===== src/rtl/bs_rotate_collector_if.sv =====
// Handshake bundle between the barrel-shifter output, the nibble collector
// and the downstream consumer of packed words.
interface bs_rotate_collector_if #(
    parameter int DW = 4,
    parameter int N  = 4
) ();
    // rotator side
    logic [DW-1:0]   i_Y;
    logic            i_valid;
    logic            o_ready;
    logic            i_flush;
    // consumer side
    logic [DW*N-1:0] o_word;
    logic [3:0]      o_nvld;
    logic            o_valid;
    logic            i_ready;
    logic [7:0]      o_wcnt;

    // collector view
    modport slave (
        input  i_Y, i_valid, i_flush, i_ready,
        output o_ready, o_word, o_nvld, o_valid, o_wcnt
    );

    // environment view (rotator + consumer)
    modport master (
        output i_Y, i_valid, i_flush, i_ready,
        input  o_ready, o_word, o_nvld, o_valid, o_wcnt
    );
endinterface


===== src/rtl/bs_rotate_collector.sv =====
// Nibble collector behind the 4-bit rotate-right barrel shifter.
// Packs N accepted results LSB-first into one word, presents it on a
// registered valid/ready output and counts delivered words. A level flush
// request emits the partial pack zero-padded in the unfilled upper nibbles.
module bs_rotate_collector #(
    parameter int DW = 4,
    parameter int N  = 4
) (
    input  logic                    i_clk,
    input  logic                    i_rst,
    bs_rotate_collector_if.slave    bus
);

    localparam int            WW   = DW * N;
    localparam logic [3:0]    LAST = 4'(N - 1);

    // Output register occupancy
    typedef enum logic {
        OUT_EMPTY = 1'b0,
        OUT_FULL  = 1'b1
    } out_state_t;

    out_state_t      ostate_q, ostate_d;
    logic [3:0]      cnt_q, cnt_d;
    logic [WW-1:0]   pk_q, pk_d;
    logic [WW-1:0]   word_q, word_d;
    logic [3:0]      nvld_q, nvld_d;
    logic [7:0]      wcnt_q, wcnt_d;

    logic            out_valid;
    logic            in_ready;
    logic            acc;
    logic            ohs;
    logic            pack_full;
    logic            flush_take;
    logic            push;
    logic [3:0]      filled;
    logic [WW-1:0]   pk_merged;

    assign out_valid = (ostate_q == OUT_FULL);

    // Stall only when the pack is about to complete and the output slot is
    // still occupied; deliberately independent of i_ready so there is no
    // combinational path through the collector.
    assign in_ready  = ~(out_valid & (cnt_q == LAST));

    assign acc       = bus.i_valid & in_ready;
    assign ohs       = out_valid & bus.i_ready;
    assign pack_full = acc & (cnt_q == LAST);

    // A flush only acts on a non-empty pack (or one becoming non-empty this
    // cycle) and waits for the output slot to be free, so a push never
    // collides with a pending word.
    assign flush_take = bus.i_flush & ~out_valid & ((cnt_q != 4'd0) | acc);
    assign push       = pack_full | flush_take;

    // Number of slots that hold data once this cycle's nibble is included
    assign filled = cnt_q + {3'b000, acc};

    // Pack register with this cycle's accepted nibble dropped into slot cnt
    generate
        for (genvar gi = 0; gi < N; gi++) begin : g_slot
            localparam logic [3:0] SLOT = 4'(gi);
            assign pk_merged[gi*DW +: DW] = (acc && (cnt_q == SLOT)) ? bus.i_Y
                                                                      : pk_q[gi*DW +: DW];
        end
    endgenerate

    // Output-slot FSM next state: a push fills it, a handshake drains it
    always_comb begin
        ostate_d = ostate_q;
        case (ostate_q)
            OUT_EMPTY: begin
                if (push) begin
                    ostate_d = OUT_FULL;
                end
            end
            OUT_FULL: begin
                if (ohs) begin
                    ostate_d = OUT_EMPTY;
                end
            end
            default: ostate_d = OUT_EMPTY;
        endcase
    end

    // Pack, output word and word-count next state
    always_comb begin
        cnt_d  = cnt_q;
        pk_d   = pk_q;
        word_d = word_q;
        nvld_d = nvld_q;
        wcnt_d = wcnt_q;

        if (ohs) begin
            wcnt_d = wcnt_q + 8'd1;
        end

        if (push) begin
            word_d = pk_merged;
            nvld_d = filled;
            cnt_d  = 4'd0;
            pk_d   = '0;
        end else if (acc) begin
            pk_d  = pk_merged;
            cnt_d = cnt_q + 4'd1;
        end
    end

    // State register; reset discards any partial pack and pending word
    always_ff @(posedge i_clk or posedge i_rst) begin
        if (i_rst) begin
            ostate_q <= OUT_EMPTY;
            cnt_q    <= 4'd0;
            pk_q     <= '0;
            word_q   <= '0;
            nvld_q   <= 4'd0;
            wcnt_q   <= 8'd0;
        end else begin
            ostate_q <= ostate_d;
            cnt_q    <= cnt_d;
            pk_q     <= pk_d;
            word_q   <= word_d;
            nvld_q   <= nvld_d;
            wcnt_q   <= wcnt_d;
        end
    end

    assign bus.o_ready = in_ready;
    assign bus.o_valid = out_valid;
    assign bus.o_word  = word_q;
    assign bus.o_nvld  = nvld_q;
    assign bus.o_wcnt  = wcnt_q;

endmodule


===== src/flat_wrapper.sv =====
// flat-port wrapper written by rule: the top's interface ports become plain ports
module bs_rotate_collector_flat 
#(
    parameter int DW = 4,
    parameter int N  = 4
)
  (i_clk, i_rst, bus_i_Y, bus_i_valid, bus_i_flush, bus_i_ready, bus_o_ready, bus_o_word, bus_o_nvld, bus_o_valid, bus_o_wcnt);
  bs_rotate_collector_if #(.DW(DW), .N(N)) bus_i ();
  input  logic i_clk;
  input  logic i_rst;
  input wire logic [$bits(bus_i.i_Y)-1:0] bus_i_Y;
  input wire logic [$bits(bus_i.i_valid)-1:0] bus_i_valid;
  input wire logic [$bits(bus_i.i_flush)-1:0] bus_i_flush;
  input wire logic [$bits(bus_i.i_ready)-1:0] bus_i_ready;
  output wire logic [$bits(bus_i.o_ready)-1:0] bus_o_ready;
  output wire logic [$bits(bus_i.o_word)-1:0] bus_o_word;
  output wire logic [$bits(bus_i.o_nvld)-1:0] bus_o_nvld;
  output wire logic [$bits(bus_i.o_valid)-1:0] bus_o_valid;
  output wire logic [$bits(bus_i.o_wcnt)-1:0] bus_o_wcnt;
  assign bus_i.i_Y = bus_i_Y;
  assign bus_i.i_valid = bus_i_valid;
  assign bus_i.i_flush = bus_i_flush;
  assign bus_i.i_ready = bus_i_ready;
  assign bus_o_ready = bus_i.o_ready;
  assign bus_o_word = bus_i.o_word;
  assign bus_o_nvld = bus_i.o_nvld;
  assign bus_o_valid = bus_i.o_valid;
  assign bus_o_wcnt = bus_i.o_wcnt;
  bs_rotate_collector #(.DW(DW), .N(N)) u_core (.i_clk(i_clk), .i_rst(i_rst), .bus(bus_i));
endmodule

===== config.mk =====
export PLATFORM = asap7
export DESIGN_NAME = bs_rotate_collector_flat
export DESIGN_NICKNAME = d
export VERILOG_FILES = /design/src/rtl/bs_rotate_collector_if.sv /design/src/rtl/bs_rotate_collector.sv /design/src/flat_wrapper.sv
export SDC_FILE = /design/constraint.sdc
export NUM_CORES = 1
export LEC_CHECK = 0
export BUFFER_PORTS_ARGS = -buffer_cell BUFx4_ASAP7_75t_R
export CAP_MARGIN = 20
export CORE_AREA = 1 1 11.5 11.7
export CORNER = BC
export CTS_CLUSTER_DIAMETER = 40
export DETAILED_ROUTE_END_ITERATION = 10
export DIE_AREA = 0 0 12.5 12.7
export MAX_ROUTING_LAYER = M5
export PLACE_DENSITY_LB_ADDON = 0.15
export SYNTH_ARGS = -nofsm -noshare
export SYNTH_HDL_FRONTEND = slang
export SYNTH_SLANG_ARGS = --single-unit

===== constraint.sdc =====
# times in ps, capacitances in fF
create_clock -name i_clk -period 507 [get_ports i_clk]
set_clock_uncertainty 20 [all_clocks]
set_input_delay 25.35 -clock i_clk [delete_from_list [all_inputs] [get_ports i_clk]]
set_output_delay 25.35 -clock i_clk [all_outputs]
set_load 3 [all_outputs]

==> results of run 1 <==
what timing repair did:
action,4_1_cts,5_1_grt
hold buffers,14,1
hold endpoints to repair,25,2
gates resized for setup,0,0
worst register-to-register path: cells and delay by family (launching register included):
| kind | cells | stage delay (ps) |
|---|---|---|
| AOI/OAI and AO/OA | 1 | 28 |
| and+or+nand+nor | 3 | 143 |
| DFF | 1 | 67 |
worst max path at each step:
stage	end	depth (start not counted)	slack [ps]
after detailed placement	u_core.bus.o_word[7]	4	251
after floorplan	u_core.bus.o_word[0]	7	298
after CTS	u_core.bus.o_word[7]	4	244
after global placement	u_core.bus.o_word[7]	4	252
after global routing	u_core.bus.o_word[10]	4	227
final	u_core.bus.o_word[10]	4	237
synthesized netlist by cell type (all sizes together):
library cell   n  area share, %
INV           52            6.2
DFFASRHQN     49             50
AND3          21            4.9
AO221         16            6.2
OA21          16            4.4
AO22          13            4.7
BUF           13            4.5
AND2           8            1.9
XNOR2          8            3.4
NAND2          7            1.8
AO21           6            1.4
NOR2           6            1.4
AND4           4            1.1
AOI21          4            1.2
OAI21          4            1.2
AND5           2           0.62
AO32           2           0.62
AOI211         2           0.93
NOR3           2           0.86
OR3            2           0.47
OR4            2           0.58
OR5            2           0.62
OA211          1           0.31
OAI22          1           0.39
OR2            1           0.47
TIEHI          1           0.12
stage by stage:
| step | utilization, % | instances |
|---|---|---|
| 4_1_cts | 41.9 | 419 |
| 5_1_grt | 42.0 | 420 |
| 3_5_place_dp | 40.2 | 397 |
| 3_3_place_gp | 40.2 | 397 |
| 2_1_floorplan | - | 293 |
| 6_report | 42.0 | 420 |
cell type report:
cell class / instances / area share (%)
clock buffers: 8 / 1.96
well taps: 78 / 4.93
repair buffers: 54 / 11.0
tie cells: 49 / 4.65
multi-input cells: 130 / 32.2
inverters: 52 / 5.00
flip-flops and latches: 49 / 40.3
kinds of logic (layout without fill, tap and decap cells):
logic type             count (synthesis)  in the layout
other                                  1             49
flip-flops                            49             49
buffers and inverters                 65            114
AO/OA/AOI/OAI                         65             65
XOR/XNOR                               8              8
AND/OR/NAND/NOR                       57             57
power groups by stage:
stage | logic (mW) | registers (mW) | clock network, mW
final | 0.393 | 0.271 | 0.0887
after global routing | 0.413 | 0.276 | 0.0958
after CTS | 0.396 | 0.272 | 0.0913
after detailed placement | 0.392 | 0.276 | 0
after global placement | 0.391 | 0.276 | 0
after floorplan | 0.325 | 0.260 | 0
routing by layer:
| metal | vias to the layer above | share of wire, % | GRT usage, % |
|---|---|---|---|
| M5 | 0 | 3.6 | 2.11 |
| M7 | - | 0 | - |
| M4 | 27 | 8.2 | 2.05 |
| M6 | 0 | 0 | - |
| M3 | 123 | 49 | 11.5 |
| M1 | 978 | - | - |
| M2 | 1399 | 39 | 14.0 |
registers in the layout (all words and copies together), names as in the netlist:
register / flops
u_core.bus.o_nvld: 4
u_core.bus.o_word: 16
u_core.pk_q: 16
u_core.bus.o_valid: 1
u_core.cnt_q: 4
u_core.bus.o_wcnt: 8
==> out/qor.txt, run 1 <==
CORE AREA: 110 µm²
worst hold start: bus_i_ready
DRT iter0 DRCs: 73
Tot GR Track Use: 7.84%
Leak: 20.3 nW
Clock Sinks: 49
cell area after synthesis: 37.5 µm²
RePlAce Congestion: 0.544
CP max FO: 26
outcome: finished, final reports clean
Syn Inst Count: 245
largest family of logic cells by synthesized area: compound AO/OA/AOI/OAI gates
post-route ant nets: 0
CP delay by family, top: simple AND/OR/NAND/NOR gates
Worst Hold Class: in2reg
Slew Viols, Final: 0
Relative slew margins: 63.8%
pin count of the biggest net entering global routing: 50
Comb pwr share: 52.2%
hold path depth: 4
area of the multi-input gates: 14.8 µm²
Net Switching: 0.281 mW
Yosys reg bits: 49
Sw Share: 37.3%
final WL: 743 µm
CTS tree: done
setup TNS: 0 ps
Clock power frac: 11.8%
yosys warns: 1
storage element area: 18.6 µm²
RR Endpoint: u_core.bus.o_word[10]
Layout area overhead: 23.1%
Boundary Pins: 39
worst-case reg-to-reg path depth: 4
ANT cells: 0
simple-gate share of the synthesized area: 14.7%
PortBufs: 38
router iterations before antenna repair: 3
vias per std cell: 6.02
worst vdd ir: 4.08 mV
RSZ-0062 raised after global routing: no
Post-CTS Setup Repair Bufs: 0
crit path launch: u_core.cnt_q[0]
FF-to-FF Start: u_core.cnt_q[0]
initial core utilization: 34.1%
Setup violations, final: 0
Fillers: 574
final setup margin: 237 ps
register area share after synthesis: 49.6%
Slew @ Worst Pin: 116 ps
DP HPWL: 513 µm
Sequential Power Share: 36.1%
global-route wire length before repair: 1190 µm
Yosys cell types: 35
WL M3: 363 µm
Hold Fails Final Rpt: 0
dpl cell area: 44.1 µm²
DRC: 0
Clk pin slew, worst setup/hold paths: 32 ps
CP required: 516 ps
crit path launch type: register
most frequent cells in the layout: INVx1 (50), DFFASRHQNx1 (49), TIEHIx1 (49)
fin area: 46.1 µm²
XOR/XNOR share of the synthesized area: 3.43%
Peak Freq: 3710 MHz
post-synthesis compound-gate area fraction: 21.5%
Critical path buffers and inverters: 0
most common cell after layout, fill and taps aside: INVx1
final total power: 0.753 mW
crit path time final: 270 ps
syn_area_per_cell: 0.153 µm²
max-cap violations: 0
r2r setup slk: 237 ps
vias in the first global route: 2347
die area: 159 µm²
fin crit share: 53.2%
Worst path max stage delay: 67 ps
Die Span X: 12.5 µm
fraction of layout cells with a size suffix above 1: 31.0%
H-tree levels: 2
post-placement setup slack: 251 ps
WL/cell: 1.77 µm
adder-cell area share of the yosys netlist: 0%
wl on M2: 291 µm
worst hold slack: 4.18 ps
row count: 39
Int Pwr: 0.472 mW
Clock Tree Root: BUFx2
crit end category: register
total grt overflow: 0
Pwr Density: 16300 mW/mm²
Routed M4 length: 61 µm
number of CTS-inserted buffers: 5
Max clock buf depth: 2
Setup Crit Path Kind: reg2reg
CP max-delay cell: DFFASRHQNx1
Layout Nets: 350
routed vias: 2527
Hold Path End: u_core.bus.o_wcnt[0]
Arrival @ worst endpoint: 279 ps
die height: 12.7 µm
CP Cell Sequence: OR2x6 -> OR4x2 -> NAND2x2 -> OA21x2
clock network latency to the later pin of the worst-skew pair: 43 ps
(Power assumes the default switching activity.)
==> inputs of run 2 (changes only) <==
clock period = 250 ps   (was 507 ps; I/O delays follow)
==> out/qor.txt, run 2 (synthesized netlist as in run 1, its figures left out) <==
outcome: finished, final reports clean
r2r setup slk: 7 ps (-231 ps)
vias per std cell: 6.08 (+1.1%)
Clock Sinks: 49 (unchanged)
number of CTS-inserted buffers: 5 (unchanged)
worst vdd ir: 9.57 mV (+130%)
global-route wire length before repair: 1210 µm (+1.5%)
Hold Fails Final Rpt: 0 (unchanged)
CP max-delay cell: DFFASRHQNx1
Clk pin slew, worst setup/hold paths: 33 ps (about the same)
H-tree levels: 2 (unchanged)
CP max FO: 24 (-7.7%)
CP required: 261 ps (-255 ps)
Critical path buffers and inverters: 1 (+1)
Tot GR Track Use: 7.87% (+0.031 points)
WL M3: 371 µm (+2.2%)
Routed M4 length: 59 µm (-3.3%)
router iterations before antenna repair: 4 (+1)
fraction of layout cells with a size suffix above 1: 34.4% (+3.5 points)
die height: 12.7 µm (unchanged)
Leak: 21.4 nW (+5.5%)
fin cells: 438 (+4.3%)
Pwr Density: 32400 mW/mm² (+98%)
Layout Nets: 368 (+5.1%)
max-cap violations: 0 (unchanged)
Fillers: 601 (+4.7%)
Max clock buf depth: 2 (unchanged)
Setup Crit Path Kind: reg2reg
routed vias: 2664 (+5.4%)
fin crit share: 97.4% (+44 points)
clock network latency to the later pin of the worst-skew pair: 43 ps (about the same)
post-placement setup slack: 19.5 ps (-232 ps)
most frequent cells in the layout: INVx1 (50), DFFASRHQNx1 (49), TIEHIx1 (49)
crit path launch type: register
RSZ-0062 raised after global routing: no
vias in the first global route: 2365 (+0.77%)
CP delay by family, top: simple AND/OR/NAND/NOR gates
Clock Tree Root: BUFx2
dpl cells: 401 (+1.0%)
die area: 159 µm² (unchanged)
ANT cells: 0 (unchanged)
DRC: 0 (unchanged)
wl on M2: 305 µm (+4.8%)
CP Cell Sequence: AND4x2 -> AO21x2 -> AND3x1 -> AO22x1 -> BUFx2
initial core utilization: 34.1% (unchanged)
storage element area: 18.6 µm² (unchanged)
CORE AREA: 110 µm² (unchanged)
PortBufs: 38 (unchanged)
Slew Viols, Final: 0 (unchanged)
Relative slew margins: 64.3% (+0.50 points)
post-route ant nets: 0 (unchanged)
row count: 39 (unchanged)
most common cell after layout, fill and taps aside: INVx1
Setup violations, final: 0 (unchanged)
Layout area overhead: 26.5%
final WL: 762 µm (+2.6%)
total grt overflow: 0 (unchanged)
Peak Freq: 4110 MHz (+11%)
crit end category: register
Worst path max stage delay: 65 ps (-2 ps)
crit path time final: 243 ps (-26.4 ps)
area of the multi-input gates: 14.8 µm² (unchanged)
Boundary Pins: 39 (unchanged)
final setup margin: 6.54 ps (-231 ps)
CTS tree: done
Die Span X: 12.5 µm (unchanged)
RePlAce Congestion: 0.546 (+0.35%)
pin count of the biggest net entering global routing: 50 (unchanged)
Worst Hold Class: in2reg
WL/cell: 1.74 µm (-1.7%)
setup TNS: 0 ps (unchanged)
DP HPWL: 520 µm (+1.4%)
Slew @ Worst Pin: 114 ps (-1.60 ps)
Arrival @ worst endpoint: 255 ps (-25 ps)
DRT iter0 DRCs: 72 (-1.4%)
## run 2: what timing repair did
item,4_1_cts,5_1_grt
setup endpoints to repair,0,3
hold endpoints to repair,88,1
resized for setup,0,0
hold buffers,27,1
setup buffers,0,1
## run 2: area by class of cell
class | count | area share, %
Clock buffer | 6 | 1.14
Tap cell | 78 | 4.80
Multi-Input combinational cell | 130 | 31.3
Tie cell | 49 | 4.52
Timing Repair Buffer | 72 | 13.8
Inverter | 52 | 4.86
Clock inverter | 2 | 0.338
Sequential cell | 49 | 39.2
## run 2: worst paths after layout
| kind | start | to | depth (start not counted) |
|---|---|---|---|
| max in group asynchronous | i_rst | u_core.pk_q[12] | 5 |
| min in group asynchronous | i_rst | u_core.bus.o_word[9] | 5 |
| worst min register to register | u_core.pk_q[14] | u_core.pk_q[14] | 2 |
| worst min-delay path | bus_i_valid | u_core.bus.o_nvld[0] | 5 |
| worst max register to register | u_core.cnt_q[1] | u_core.pk_q[3] | 5 |
| worst max-delay path | u_core.cnt_q[1] | u_core.pk_q[3] | 5 |
## run 2: per-layer routing
metal | part of all wire [%] | GRT usage, %
M2 | 40 | 14.7
M3 | 49 | 11.2
M4 | 7.7 | 1.87
M5 | 3.3 | 2.14
M6 | 0 | -
M7 | 0 | -
## run 2: worst register-to-register path: cells and delay by family (launching register included)
kind | cells | stage delay [ps]
AO/OA/AOI/OAI | 2 | 59
buffers and inverters | 1 | 13
flip-flops | 1 | 65
AND/OR/NAND/NOR | 2 | 75
## run 2: where the power goes
group          switching, mW  internal, mW  total [mW]  leakage [nW]
Clock                 0.0986        0.0506       0.149         0.484
Sequential            0.0831         0.460       0.543          5.47
Combinational          0.403         0.439       0.842          15.5
## run 2: metrics by stage
step | power (mW) | instance area [µm²] | hold slack [ps] | utilization (%)
floorplan | 1.19 | 39.6 | -11.9 | -
global route | 1.59 | 47.4 | 1.92 | 43.2
global placement | 1.37 | 44.5 | 6.50 | 40.6
detailed placement | 1.37 | 44.5 | 6.29 | 40.6
finish | 1.53 | 47.4 | 4.16 | 43.2
CTS | 1.54 | 47.2 | 0.653 | 43.0
